## src/rtl/coffee_brew_sequencer.sv

```systemverilog
// Coffee brew sequencer: latches a recipe on start, waits for a cup, then runs
// pump -> dispense -> sugar -> stir on a shared 16-bit down-counter and pulses f.
//
// state    | meaning
// IDLE     | waiting for start
// WAIT_CUP | recipe latched, waiting for the cup sensor (bounded by CUP_TIMEOUT)
// PUMP     | p on for PUMP_CYC cycles
// DISPENSE | recipe m/w/c on for DISPENSE_CYC cycles
// SUGAR    | s on for SUGAR_CYC cycles (sugar recipes only)
// STIR     | st on for STIR_CYC cycles (stirring recipes only)
// DONE     | one-cycle finish pulse on f
// ERROR    | timeout, cup removal or bad selection; held until err_clr or abort
module coffee_brew_sequencer #(
  parameter int PUMP_CYC     = 4,
  parameter int DISPENSE_CYC = 6,
  parameter int SUGAR_CYC    = 2,
  parameter int STIR_CYC     = 3,
  parameter int CUP_TIMEOUT  = 10
) (
  input  logic       clk,
  input  logic       rst,
  input  logic       start,
  input  logic [2:0] drink_sel,
  input  logic       cup_present,
  input  logic       abort,
  input  logic       err_clr,
  output logic       p,
  output logic       m,
  output logic       w,
  output logic       c,
  output logic       s,
  output logic       st,
  output logic       f,
  output logic       busy,
  output logic       err,
  output logic [2:0] phase
);

  typedef enum logic [2:0] {
    IDLE     = 3'd0,
    WAIT_CUP = 3'd1,
    PUMP     = 3'd2,
    DISPENSE = 3'd3,
    SUGAR    = 3'd4,
    STIR     = 3'd5,
    DONE     = 3'd6,
    ERROR    = 3'd7
  } state_t;

  localparam logic [15:0] PUMP_LD  = 16'(PUMP_CYC - 1);
  localparam logic [15:0] DISP_LD  = 16'(DISPENSE_CYC - 1);
  localparam logic [15:0] SUGAR_LD = 16'(SUGAR_CYC - 1);
  localparam logic [15:0] STIR_LD  = 16'(STIR_CYC - 1);
  localparam logic [15:0] CUP_LD   = 16'(CUP_TIMEOUT - 1);

  state_t      state, state_nxt;
  logic [15:0] cnt, cnt_nxt;
  logic [2:0]  rec, rec_nxt;
  logic [4:0]  rcp_cur, rcp_nxt;

  // Recipe bits are {milk, water, coffee, sugar, stir}; codes 6/7 decode to nothing.
  function automatic logic [4:0] recipe(input logic [2:0] code);
    case (code)
      3'd0:    recipe = 5'b10011;
      3'd1:    recipe = 5'b10000;
      3'd2:    recipe = 5'b01111;
      3'd3:    recipe = 5'b01101;
      3'd4:    recipe = 5'b10111;
      3'd5:    recipe = 5'b10101;
      default: recipe = 5'b00000;
    endcase
  endfunction

  assign rcp_cur = recipe(rec);
  assign rcp_nxt = recipe(rec_nxt);
  assign phase   = state;

  // Next-state and counter logic; priority is abort, then cup removal, then expiry.
  always_comb begin
    state_nxt = state;
    rec_nxt   = rec;
    cnt_nxt   = (cnt != 16'd0) ? cnt - 16'd1 : 16'd0;
    if (abort && state != IDLE) begin
      state_nxt = IDLE;
      cnt_nxt   = 16'd0;
    end else begin
      case (state)
        IDLE: begin
          cnt_nxt = 16'd0;
          if (start) begin
            rec_nxt = drink_sel;
            if (drink_sel > 3'd5) begin
              state_nxt = ERROR;
            end else begin
              state_nxt = WAIT_CUP;
              cnt_nxt   = CUP_LD;
            end
          end
        end
        WAIT_CUP: begin
          if (cup_present) begin
            state_nxt = PUMP;
            cnt_nxt   = PUMP_LD;
          end else if (cnt == 16'd0) begin
            state_nxt = ERROR;
          end
        end
        PUMP, DISPENSE, SUGAR, STIR: begin
          if (!cup_present) begin
            state_nxt = ERROR;
            cnt_nxt   = 16'd0;
          end else if (cnt == 16'd0) begin
            case (state)
              PUMP: begin
                state_nxt = DISPENSE;
                cnt_nxt   = DISP_LD;
              end
              DISPENSE: begin
                if (rcp_cur[1]) begin
                  state_nxt = SUGAR;
                  cnt_nxt   = SUGAR_LD;
                end else if (rcp_cur[0]) begin
                  state_nxt = STIR;
                  cnt_nxt   = STIR_LD;
                end else begin
                  state_nxt = DONE;
                end
              end
              SUGAR: begin
                if (rcp_cur[0]) begin
                  state_nxt = STIR;
                  cnt_nxt   = STIR_LD;
                end else begin
                  state_nxt = DONE;
                end
              end
              default: state_nxt = DONE;
            endcase
          end
        end
        DONE:    state_nxt = IDLE;
        ERROR: begin
          cnt_nxt = 16'd0;
          if (err_clr) state_nxt = IDLE;
        end
        default: state_nxt = IDLE;
      endcase
    end
  end

  // State registers plus outputs registered from the next state so they are glitch-free.
  always_ff @(posedge clk) begin
    if (rst) begin
      state <= IDLE;
      cnt   <= 16'd0;
      rec   <= 3'd0;
      p     <= 1'b0;
      m     <= 1'b0;
      w     <= 1'b0;
      c     <= 1'b0;
      s     <= 1'b0;
      st    <= 1'b0;
      f     <= 1'b0;
      busy  <= 1'b0;
      err   <= 1'b0;
    end else begin
      state <= state_nxt;
      cnt   <= cnt_nxt;
      rec   <= rec_nxt;
      p     <= (state_nxt == PUMP);
      m     <= (state_nxt == DISPENSE) && rcp_nxt[4];
      w     <= (state_nxt == DISPENSE) && rcp_nxt[3];
      c     <= (state_nxt == DISPENSE) && rcp_nxt[2];
      s     <= (state_nxt == SUGAR);
      st    <= (state_nxt == STIR);
      f     <= (state_nxt == DONE);
      busy  <= (state_nxt != IDLE) && (state_nxt != ERROR);
      err   <= (state_nxt == ERROR);
    end
  end

endmodule
```

## config.mk

```make
export PLATFORM = ihp-sg13g2
export DESIGN_NAME = coffee_brew_sequencer
export DESIGN_NICKNAME = d
export VERILOG_FILES = /design/src/rtl/coffee_brew_sequencer.sv
export SDC_FILE = /design/constraint.sdc
export NUM_CORES = 1
export LEC_CHECK = 0
export ABC_AREA = 1
export BUFFER_PORTS_ARGS = -buffer_cell sg13g2_buf_1
export CAP_MARGIN = 5
export CORE_UTILIZATION = 30
export DETAILED_ROUTE_END_ITERATION = 8
export PLACE_DENSITY = 0.55
export REMOVE_ABC_BUFFERS = 1
export SLEW_MARGIN = 20
export SYNTH_ARGS = -nofsm -noshare
export SYNTH_HDL_FRONTEND = slang
export SYNTH_SLANG_ARGS = --single-unit
```

## constraint.sdc

```tcl
create_clock -name clk -period 1.57 [get_ports clk]
set_clock_uncertainty 0.1 [all_clocks]
set_input_delay 0.0785 -clock clk [delete_from_list [all_inputs] [get_ports clk]]
set_output_delay 0.0785 -clock clk [all_outputs]
set_load 0.01 [all_outputs]
```

==> out/summary.log, run 1 <==
qor: outcome.status finished with violations
qor: outcome.violations negative setup slack
qor: clock_network.clock_sink_count 31
qor: routing.drcViolationCount 0
qor: routing.wire_per_inst 17.0 um
qor: logic_synthesis.netlist-cell-type-count 27
qor: logic_synthesis.yosys_warnings 1
qor: critical_path.cp.required 1.58 ns
qor: clock_network.clkLatencyLatePin 0.22 ns
qor: routing.drt-total-wl 5.10 mm
qor: critical_path.worst_setup_path_start_kind flop
qor: logic_synthesis.synth_largest_area_cell dfrbpq_1
qor: routing.wl_metal2 2.76 mm
qor: timing.holdWs 0.0579 ns
qor: min_path.hold_end rec[2]
qor: clock_network.ctsRootBufferMaster buf_4
qor: die.die_height 134 um
qor: die.num_rows 25
qor: die.fp.coreArea 0.00925 mm^2
qor: placement.dpl.hpwl 3.94 mm
qor: layout.fin_cells 301
qor: logic_synthesis.synth.avg_cell_area 14.6 um^2
qor: logic_synthesis.ys_seq_area_share 52.1%
qor: critical_path.r2r_start cnt[0]
qor: die.die-width 134 um
qor: timing.final_cycle_utilization_of_the_critical_path 108%
qor: die.num_io_pins 21
qor: routing.drt_pass1_iterations 4
qor: clock_network.cts.clk_slew.worst_paths 0.04 ns
qor: logic_synthesis.postSynthRegisterBits 31
qor: critical_path.arrival 1.70 ns
qor: routing.metal3_length 2.23 mm
qor: placement.postPlaceCellArea 0.00351 mm^2
qor: die.floorplan.initialDensity 31.5%
qor: global_route.gr-total-overflow 0
qor: critical_path.timing.rr.end s
qor: placement.numPortBuffers 20
qor: timing.rsz0062_at_grt true
qor: timing.layout_min_cycle_time 1.69 ns
qor: global_route.gr-usage-all-layers 4.43%
qor: critical_path.rr_worst_depth 15
qor: layout.post_route_cells_drive_above_1_share 17.3%
qor: routing.vias 1463
qor: timing.timing.fmax 591 MHz
qor: logic_synthesis.netlist_instances 200
qor: timing.final_setup_viols 25
qor: clock_network.cts.path.max_buffers 2
qor: routing.dr_wl_metal4 116 um
qor: min_path.hold-path-cell-count 3
qor: critical_path.kind_of_end_point_of_the_critical_path flop
qor: die.tap-cell-count 0
qor: layout.n_antenna_cell 0
qor: flow_run.drv.max_cap_violation_count 0
qor: global_route.wire_length_of_the_first_global_routing_pass 8.42 mm
qor: logic_synthesis.post_synth_instance_area 0.00292 mm^2
qor: logic_synthesis.proportion_of_netlist_area_held_by_the_largest_area_contributor 52.1%
qor: timing.report.final.hold_viol_count 0
qor: timing.relSlewSlack 90.9%
qor: critical_path.crit_fanout 3
qor: layout.net_count_of_the_finished_layout 311
qor: routing.drt.antenna.violating_nets 0
qor: critical_path.setup.reg_to_reg.worst_slack -0.12 ns
qor: timing.drv_slew 0
qor: placement.gp_congestion 0.487
qor: global_route.antenna_found_initial 0
qor: routing.detail_route.iter0.violations 130
qor: layout.final_design_instance_area_without_fill 0.00391 mm^2
qor: global_route.grt_pass1_vias 1532
qor: timing.worstMarginPinSlew 0.229 ns
qor: layout.filler_cell_count 619
qor: clock_network.cts_htree_levels 3
qor: critical_path.timing_worst_setup_path_type flop to flop
qor: timing.worst_path_setup_slack_after_routing -0.122 ns
qor: die.die_area 0.0178 mm^2
qor: global_route.grt_max_degree 9
qor: min_path.hold_path.class primary input to flop
qor: layout.syn_to_final_growth 34.0%
qor: placement.placed_cells 281
qor: timing.drv_fanout 0
qor: clock_network.tritoncts.num_buffers 9
qor: clock_network.clock_tree_from_tritoncts built
qor: logic_synthesis.cell_types_occupying_the_most_area_after_synthesis dfrbpq_1, nand2_1, inv_1
qor: min_path.hold_path_startpoint drink_sel[2]
qor: routing.viasPerCell 4.86
==> synth_stat cells <==
cell type / count
a21o_1: 1
a21oi_1: 17
a21oi_2: 2
a221oi_1: 1
a22oi_1: 1
and2_1: 1
buf_1: 2
dfrbpq_1: 31
inv_1: 34
inv_2: 2
mux2_1: 1
nand2_1: 27
nand2_2: 2
nand2b_1: 6
nand3_1: 9
nand3b_1: 1
nand4_1: 3
nor2_1: 25
nor2_2: 3
nor2b_1: 4
nor3_1: 5
nor3_2: 2
nor4_1: 3
o21ai_1: 11
or2_1: 1
tiehi: 1
xnor2_1: 4
==> routing by layer <==
metal   GRT usage (%)  vias to the layer above  part of all wire, %
Metal2           10.2                      606                   54
Metal1              -                      836                    -
Metal5              0                        -                    0
Metal3           7.68                       21                   44
Metal4          0.105                        0                  2.3
==> critical path: stages, from the launching register on <==
cell	delay, ns
dfrbpq_2	0.19
nor2_2	0.06
nand4_1	0.13
nor3_2	0.12
nand3_1	0.13
nor3_2	0.11
nand3_1	0.16
buf_1	0.10
nand2_1	0.04
nand2_1	0.05
nand2_1	0.05
nand2_2	0.07
buf_1	0.09
inv_2	0.05
nand2_2	0.06
nor2_2	0.05
==> layout by cell type (no fill, tap or decap), types with 3 or more instances in the layout <==
cell type,count
buf_8,3
nor3_1,3
inv_2,4
inv_1,33
a21oi_1,9
xnor2_1,4
nor3_2,4
nor2b_1,4
buf_1,56
buf_4,10
nor2_1,19
nand2b_1,6
o21ai_1,11
nand2_2,8
a21oi_2,10
nand2_1,21
dfrbpq_1,29
nor2_2,9
nand4_1,3
tiehi,31
nand3_1,9
==> logic make-up after synthesis <==
kind of cell	share of synthesized area, %
buffers and inverters	7.34
and+or+nand+nor	26.7
xor gates and xnor gates	1.99
AOI/OAI and AO/OA	11.0
other	0.249
muxes	0.622
DFF	52.1
==> worst max-delay path by stage <==
stage                      end  cells after the start  startpoint  slack, ns
after global placement       c                     13      cnt[0]      -0.02
after floorplan           busy                     12      cnt[0]      -0.11
after detailed placement     c                     13      cnt[0]      -0.08
after CTS                    c                     13      cnt[0]      -0.07
final                        s                     15      cnt[0]      -0.12
after global routing        st                     15      cnt[0]      -0.34
==> flip-flops by register name (all words and copies together) (netlist names) <==
signal	cells
w	1
err	1
busy	1
rec	3
st	1
s	1
p	1
f	1
phase	3
m	1
cnt	16
c	1
==> what timing repair did <==
action	4_1_cts	5_1_grt
hold buffers	2	0
setup endpoints to repair	22	27
pin swaps	1	7
gates resized for setup	4	27
hold endpoints to repair	4	0
setup buffers	4	6
==> layout make-up <==
class                      instances  area (um^2)  share of cell area [%]
clock buffer                       9          131                    3.34
clock inverter                     1         5.44                   0.139
inverter                          36          203                    5.20
multi-input combinational        130         1290                    33.0
sequential                        31         1520                    39.0
tie                               31          225                    5.76
timing repair buffer              63          533                    13.6
==> per-stage QoR <==
step | setup WS, ns | utilization [%] | TNS (ns)
6_report | -0.122 | 42.2 | -1.28
5_1_grt | -0.341 | 42.2 | -6.34
4_1_cts | -0.0733 | 40.3 | -0.441
3_5_place_dp | -0.0836 | 37.9 | -0.566
3_3_place_gp | -0.0205 | 37.9 | -0.0216
2_1_floorplan | -0.114 | - | -0.785
Power of run 1 is not shown: default switching activity piles up to over one toggle a cycle in this logic, so the estimate is an artifact.
==> inputs of run 2 (changes only) <==
Settings changed: PLACE_DENSITY 0.55 to default, PLACE_DENSITY_LB_ADDON from default to 0.05.
==> run 2 against run 1 <==
  * The flow still finishes with violations (negative setup slack)
  * Global-route usage increased by 0.17 points
  * Clock-buffer cell count is the same
  * Core utilization fell by 0.078 points
  * Sequential share of layout area is essentially flat
  * Largest cell class unchanged
  * Cell count up 0.33%
==> out/summary.log, run 2 (synthesized netlist as in run 1, its figures left out) <==
qor: critical_path.r2r_start cnt[0] [unchanged]
qor: timing.setup_total_negative_slack -1.07 ns [was -1.28 ns]
qor: layout.final_common_cell buf_1 [unchanged]
qor: placement.postPlaceCellArea 0.00352 mm^2 [was 0.00351 mm^2]
qor: critical_path.setup.reg_to_reg.worst_slack -0.12 ns [about the same]
qor: timing.final_cycle_utilization_of_the_critical_path 107% [was 108%]
qor: clock_network.ctsRootBufferMaster buf_4 [unchanged]
qor: global_route.gr-usage-all-layers 4.60% [was 4.43%]
qor: layout.post_route_cells_drive_above_1_share 16.9% [was 17.3%]
qor: routing.drcViolationCount 0 [unchanged]
qor: global_route.wire_length_of_the_first_global_routing_pass 8.73 mm [was 8.42 mm]
qor: timing.final_setup_viols 23 [was 25]
qor: timing.worst_path_setup_slack_after_routing -0.116 ns [was -0.122 ns]
qor: critical_path.arrival 1.68 ns [was 1.70 ns]
qor: clock_network.cts.clk_slew.worst_paths 0.04 ns [about the same]
qor: outcome.violations negative setup slack [unchanged]
qor: die.die_area 0.0178 mm^2 [unchanged]
qor: global_route.grt_max_degree 9 [unchanged]
qor: layout.final_design_instance_area_without_fill 0.00390 mm^2 [was 0.00391 mm^2]
qor: timing.holdWs 0.0601 ns [was 0.0579 ns]
qor: min_path.hold-path-cell-count 4 [was 3]
qor: die.floorplan.initialDensity 31.5% [unchanged]
qor: critical_path.worst_setup_path_start_kind flop [unchanged]
qor: critical_path.rr_worst_depth 14 [was 15]
qor: clock_network.clock_tree_from_tritoncts built [unchanged]
qor: timing.layout_min_cycle_time 1.69 ns [about the same]
qor: clock_network.clock_sink_count 31 [unchanged]
qor: die.die_height 134 um [unchanged]
qor: critical_path.crit_fanout 3 [unchanged]
qor: routing.vias 1434 [was 1463]
qor: clock_network.tritoncts.num_buffers 9 [unchanged]
qor: clock_network.cts.path.max_buffers 2 [unchanged]
qor: placement.numPortBuffers 20 [unchanged]
qor: timing.drv_fanout 0 [unchanged]
qor: layout.largest-register cnt [unchanged]
qor: timing.rsz0062_at_grt true [unchanged]
qor: routing.drt.antenna.violating_nets 0 [unchanged]
qor: layout.largest_register_ff_count 16 [unchanged]
qor: critical_path.timing.rr.end cnt[1] [was s]
qor: timing.timing.fmax 593 MHz [was 591 MHz]
qor: routing.detail_route.iter0.violations 77 [was 130]
qor: die.num_io_pins 21 [unchanged]
qor: die.num_rows 25 [unchanged]
qor: routing.viasPerCell 4.75 [was 4.86]
qor: die.tap-cell-count 0 [unchanged]
qor: outcome.status finished with violations [unchanged]
qor: timing.report.final.hold_viol_count 0 [unchanged]
qor: critical_path.timing_worst_setup_path_type flop to flop [unchanged]
qor: global_route.antenna_found_initial 0 [unchanged]
qor: timing.worstMarginPinSlew 0.277 ns [was 0.229 ns]
qor: global_route.gr-total-overflow 0 [unchanged]
qor: layout.net_count_of_the_finished_layout 312 [was 311]
qor: layout.n_antenna_cell 0 [unchanged]
qor: die.fp.coreArea 0.00925 mm^2 [unchanged]
qor: flow_run.drv.max_cap_violation_count 0 [unchanged]
qor: timing.relSlewSlack 89.0% [was 90.9%]
qor: timing.drv_slew 0 [unchanged]
qor: min_path.hold_end m [was rec[2]]
qor: critical_path.startpoint cnt[0] [unchanged]
qor: critical_path.kind_of_end_point_of_the_critical_path flop [unchanged]
qor: clock_network.cts_htree_levels 3 [unchanged]
qor: min_path.hold_path_startpoint drink_sel[1] [was drink_sel[2]]
qor: layout.finish.utilization 42.2% [about the same]
qor: layout.syn_to_final_growth 33.8% [was 34.0%]
qor: critical_path.cp.required 1.57 ns [was 1.58 ns]
qor: layout.filler_cell_count 617 [was 619]
qor: placement.gp_congestion 0.485 [was 0.487]
qor: clock_network.clkLatencyLatePin 0.22 ns [about the same]
qor: routing.drt_pass1_iterations 4 [unchanged]
qor: placement.dpl.hpwl 4.16 mm [was 3.94 mm]
qor: routing.wire_per_inst 17.7 um [was 17.0 um]
qor: global_route.grt_pass1_vias 1516 [was 1532]
qor: layout.most-common-layout-cells buf_1, inv_1, tiehi, dfrbpq_1, nand2_1 [unchanged]
qor: min_path.hold_path.class primary input to flop [unchanged]
qor: routing.drt-total-wl 5.33 mm [was 5.10 mm]
qor: die.die-width 134 um [unchanged]
-- run 2: cell types whose count changed in the layout (fill, tap and decap cells not counted) --
cell / before / now
dfrbpq_2: 2 / 1
buf_1: 56 / 58
buf_8: 3 / 2
dfrbpq_1: 29 / 30
nor2_1: 19 / 18
nor2_2: 9 / 10
-- run 2: cell type report --
| class | count | area, um^2 | share of cell area [%] |
|---|---|---|---|
| clock buffers | 9 | 131 | 3.35 |
| tie cells | 31 | 225 | 5.77 |
| flip-flops and latches | 31 | 1520 | 39.0 |
| multi-input cells | 130 | 1290 | 33.1 |
| repair buffers | 64 | 524 | 13.4 |
| clock inverters | 1 | 5.44 | 0.140 |
| inverters | 36 | 203 | 5.21 |
-- run 2: stage by stage --
stage | setup WS [ns] | instances
2_1_floorplan | -0.114 | 228
3_3_place_gp | -0.0542 | 281
3_5_place_dp | -0.0982 | 281
4_1_cts | -0.100 | 298
5_1_grt | -0.300 | 302
6_report | -0.116 | 302
-- run 2: how the worst max path moves through the flow --
| stage | end | slack, ns | cells after the start |
|---|---|---|---|
| 5_1_grt | c | -0.30 | 13 |
| 3_5_place_dp | busy | -0.1 | 12 |
| 4_1_cts | busy | -0.10 | 12 |
| 3_3_place_gp | busy | -0.05 | 12 |
| 2_1_floorplan | busy | -0.11 | 12 |
| 6_report | cnt[1] | -0.12 | 14 |
-- run 2: repair_timing --
| item | CTS | global route |
|---|---|---|
| pin swaps | 3 | 5 |
| endpoints found under the setup margin | 24 | 28 |
| setup buffers | 7 | 6 |
| gates resized for setup | 5 | 24 |
| endpoints found under the hold margin | 4 | 0 |
| hold buffers | 2 | 0 |
-- run 2: routing by layer --
layer   GRT usage [%]  share of wire [%]  vias up  wire length, um
Metal2           11.9                 56      583             2990
Metal5              0                  0        -                0
Metal3           7.04                 42       18             2250
Metal4              0                1.7        0               89
Metal1              -                  -      833                -
-- run 2: worst max-delay path, stage by stage (launching register included) --
cell and delay [ns]:
dfrbpq_2 0.19, nor2_2 0.07, nand4_1 0.14, nor3_2 0.12
nand3_1 0.13, nor3_2 0.10, nand3_1 0.15, inv_2 0.07
buf_1 0.09, nand3_1 0.08, buf_4 0.10, buf_1 0.07
inv_1 0.03, a221oi_1 0.06, nor2_1 0.07
Power of run 2 is left out for the same reason.
==> inputs of run 3 (changes only) <==
Settings changed: ABC_AREA 1 to default, CTS_BUF_LIST from default to sg13g2_buf_8, SKIP_CTS_REPAIR_TIMING from default to 1.
==> run 3 against run 2 <==
  * The run ends with negative hold slack unresolved
  * Non-clock buffer count fell by 16
  * Critical path depth fell by 6
  * Worst hold slack worse by 0.063 ns
  * Die area up 2.6%
  * Clock-buffer cell count stayed put
  * Sequential share of layout area is 1.0 points higher
  * Fmax grew 12%
  * Cell count down 12%
  * Routed wire length is essentially flat
  * Via count shrank 3.8%
  * Highest routed layer is now Metal5
==> out/summary.log, run 3 <==
qor: layout.post_route_cells_drive_above_1_share 10.2% [was 16.9%]
qor: timing.holdWs -0.00294 ns [was 0.0601 ns]
qor: logic_synthesis.cell_types_occupying_the_most_area_after_synthesis dfrbpq_1, nor2_1, o21ai_1 [was dfrbpq_1, nand2_1, inv_1]
qor: logic_synthesis.netlist-cell-type-count 32 [was 27]
qor: placement.gp_congestion 0.485 [about the same]
qor: layout.multi_input_comb_area 0.00143 mm^2 [was 0.00129 mm^2]
qor: placement.dp_slack 0.0153 ns [was -0.0982 ns]
qor: timing.drv_fanout 0 [unchanged]
qor: placement.dpl.hpwl 4.36 mm [was 4.16 mm]
qor: logic_synthesis.synth.avg_cell_area 16.5 um^2 [was 14.6 um^2]
qor: die.floorplan.initialDensity 30.8% [was 31.5%]
qor: layout.most-common-layout-cells buf_1, dfrbpq_1, tiehi, nor2_1, o21ai_1 [was buf_1, inv_1, tiehi, dfrbpq_1, nand2_1]
qor: clock_network.cts.clk_slew.worst_paths 0.02 ns [was 0.04 ns]
qor: clock_network.clkLatencyLatePin 0.17 ns [was 0.22 ns]
qor: die.num_io_pins 21 [unchanged]
qor: routing.drcViolationCount 0 [unchanged]
qor: logic_synthesis.post_synth_instance_area 0.00302 mm^2 [was 0.00292 mm^2]
qor: placement.placed_cells 249 [was 281]
qor: layout.n_antenna_cell 0 [unchanged]
qor: routing.detail_route.iter0.violations 33 [was 77]
qor: logic_synthesis.postSynthRegisterBits 31 [unchanged]
qor: global_route.wire_length_of_the_first_global_routing_pass 8.47 mm [was 8.73 mm]
qor: die.num_rows 26 [was 25]
qor: outcome.status finished with violations [unchanged]
qor: timing.worstMarginPinSlew 0.209 ns [was 0.277 ns]
qor: global_route.gr-total-overflow 0 [unchanged]
qor: critical_path.arrival 1.44 ns [was 1.68 ns]
qor: layout.net_count_of_the_finished_layout 275 [was 312]
qor: timing.final_setup_viols 0 [was 23]
qor: clock_network.clock_tree_from_tritoncts built [unchanged]
qor: die.die_height 135 um [was 134 um]
qor: timing.rsz0062_at_grt true [unchanged]
qor: die.die-width 135 um [was 134 um]
qor: global_route.grt_pass1_vias 1432 [was 1516]
qor: layout.fin_cells 265 [was 302]
qor: timing.worst_path_setup_slack_after_routing 0.0614 ns [was -0.116 ns]
qor: clock_network.clock_sink_count 31 [unchanged]
qor: critical_path.cp.required 1.50 ns [was 1.57 ns]
qor: logic_synthesis.synth_largest_area_cell dfrbpq_1 [unchanged]
qor: critical_path.rr_worst_depth 8 [was 14]
qor: timing.report.final.hold_viol_count 2 [was 0]
qor: layout.register_area 0.00152 mm^2 [about the same]
qor: layout.filler_cell_count 658 [was 617]
qor: timing.final_cycle_utilization_of_the_critical_path 96.1% [was 107%]
qor: logic_synthesis.synth_common_cells dfrbpq_1, nor2_1, o21ai_1, nor2b_1 [was inv_1, dfrbpq_1, nand2_1, nor2_1, a21oi_1]
qor: critical_path.worst_setup_path_start_kind flop [unchanged]
qor: min_path.hold_path.class primary input to flop [unchanged]
qor: logic_synthesis.ys_seq_area_share 50.3% [was 52.1%]
qor: routing.drt.antenna.violating_nets 0 [unchanged]
qor: timing.timing.fmax 663 MHz [was 593 MHz]
qor: clock_network.tritoncts.num_buffers 9 [unchanged]
qor: critical_path.kind_of_end_point_of_the_critical_path flop [unchanged]
qor: outcome.violations negative hold slack [was negative setup slack]
qor: clock_network.cts.path.max_buffers 2 [unchanged]
qor: timing.setup_total_negative_slack 0 ns [was -1.07 ns]
qor: global_route.antenna_found_initial 0 [unchanged]
qor: timing.relSlewSlack 91.7% [was 89.0%]
qor: timing.layout_min_cycle_time 1.51 ns [was 1.69 ns]
qor: routing.wire_per_inst 20.1 um [was 17.7 um]
qor: die.fp.coreArea 0.00981 mm^2 [was 0.00925 mm^2]
qor: flow_run.drv.max_cap_violation_count 0 [unchanged]
qor: routing.vias 1380 [was 1434]
qor: routing.drt-total-wl 5.34 mm [was 5.33 mm]
qor: clock_network.cts_htree_levels 3 [unchanged]
qor: global_route.grt_max_degree 9 [unchanged]
qor: logic_synthesis.yosys_warnings 1 [unchanged]
qor: routing.viasPerCell 5.21 [was 4.75]
qor: critical_path.timing_worst_setup_path_type flop to flop [unchanged]
qor: layout.syn_to_final_growth 25.7% [was 33.8%]
qor: layout.largest_register_ff_count 16 [unchanged]
qor: die.tap-cell-count 0 [unchanged]
qor: die.die_area 0.0183 mm^2 [was 0.0178 mm^2]
qor: critical_path.crit_fanout 4 [was 3]
qor: placement.numPortBuffers 20 [unchanged]
qor: logic_synthesis.netlist_instances 183 [was 200]
qor: routing.drt_pass1_iterations 4 [unchanged]
qor: critical_path.setup.reg_to_reg.worst_slack 0.06 ns [was -0.12 ns]
qor: logic_synthesis.proportion_of_netlist_area_held_by_the_largest_area_contributor 50.3% [was 52.1%]
qor: global_route.gr-usage-all-layers 4.41% [was 4.60%]
qor: logic_synthesis.yosysMostFrequentCell dfrbpq_1 [was inv_1]
qor: layout.largest-register cnt [unchanged]
qor: logic_synthesis.dominantRegCellSynth dfrbpq_1 [unchanged]
qor: layout.final_common_cell buf_1 [unchanged]
qor: min_path.hold-path-cell-count 2 [was 4]
qor: timing.drv_slew 0 [unchanged]
qor: clock_network.ctsRootBufferMaster buf_8 [was buf_4]
## run 3: per-stage QoR
stage	utilization, %	instance area, um^2	hold WS, ns
after floorplan	-	3190	0.0312
after global placement	35.7	3500	0.155
after detailed placement	35.7	3500	0.165
after CTS	37.9	3720	-0.0195
after global routing	38.7	3800	0.00532
final	38.7	3800	-0.00294
## run 3: worst paths after layout
check,startpoint,end
max,cnt[4],w
max reg2reg,cnt[4],w
min reg2reg,cnt[15],cnt[15]
min,rst,rec[2]
## run 3: logic make-up after synthesis
| kind of cell | synth area share (%) |
|---|---|
| AND/OR/NAND/NOR | 27.5 |
| AO/OA/AOI/OAI | 12.7 |
| flip-flops | 50.3 |
| buffers and inverters | 2.64 |
| XOR/XNOR | 4.81 |
| multiplexers | 1.80 |
| other | 0.240 |
## run 3: routing by layer
layer / routed length, um / track usage, % / vias up
Metal5: 3 / 0 / -
Metal4: 83 / 0.0776 / 2
Metal3: 2450 / 7.50 / 14
Metal2: 2800 / 10.3 / 571
Metal1: - / - / 793
## run 3: worst max-delay path, stage by stage, from the launching register on
cell	delay [ns]
dfrbpq_1	0.18
or4_2	0.27
nor3_2	0.15
and2_2	0.15
a221oi_1	0.08
buf_2	0.11
nand3b_1	0.10
buf_4	0.11
nor4_2	0.12
## run 3: cell type report
| class | count | area share (%) |
|---|---|---|
| timing repair buffer | 48 | 9.89 |
| tie | 31 | 5.93 |
| sequential | 31 | 40.0 |
| multi-input combinational | 139 | 37.6 |
| clock inverter | 1 | 0.143 |
| inverter | 6 | 0.860 |
| clock buffer | 9 | 5.59 |
Power of run 3 is left out for the same reason.
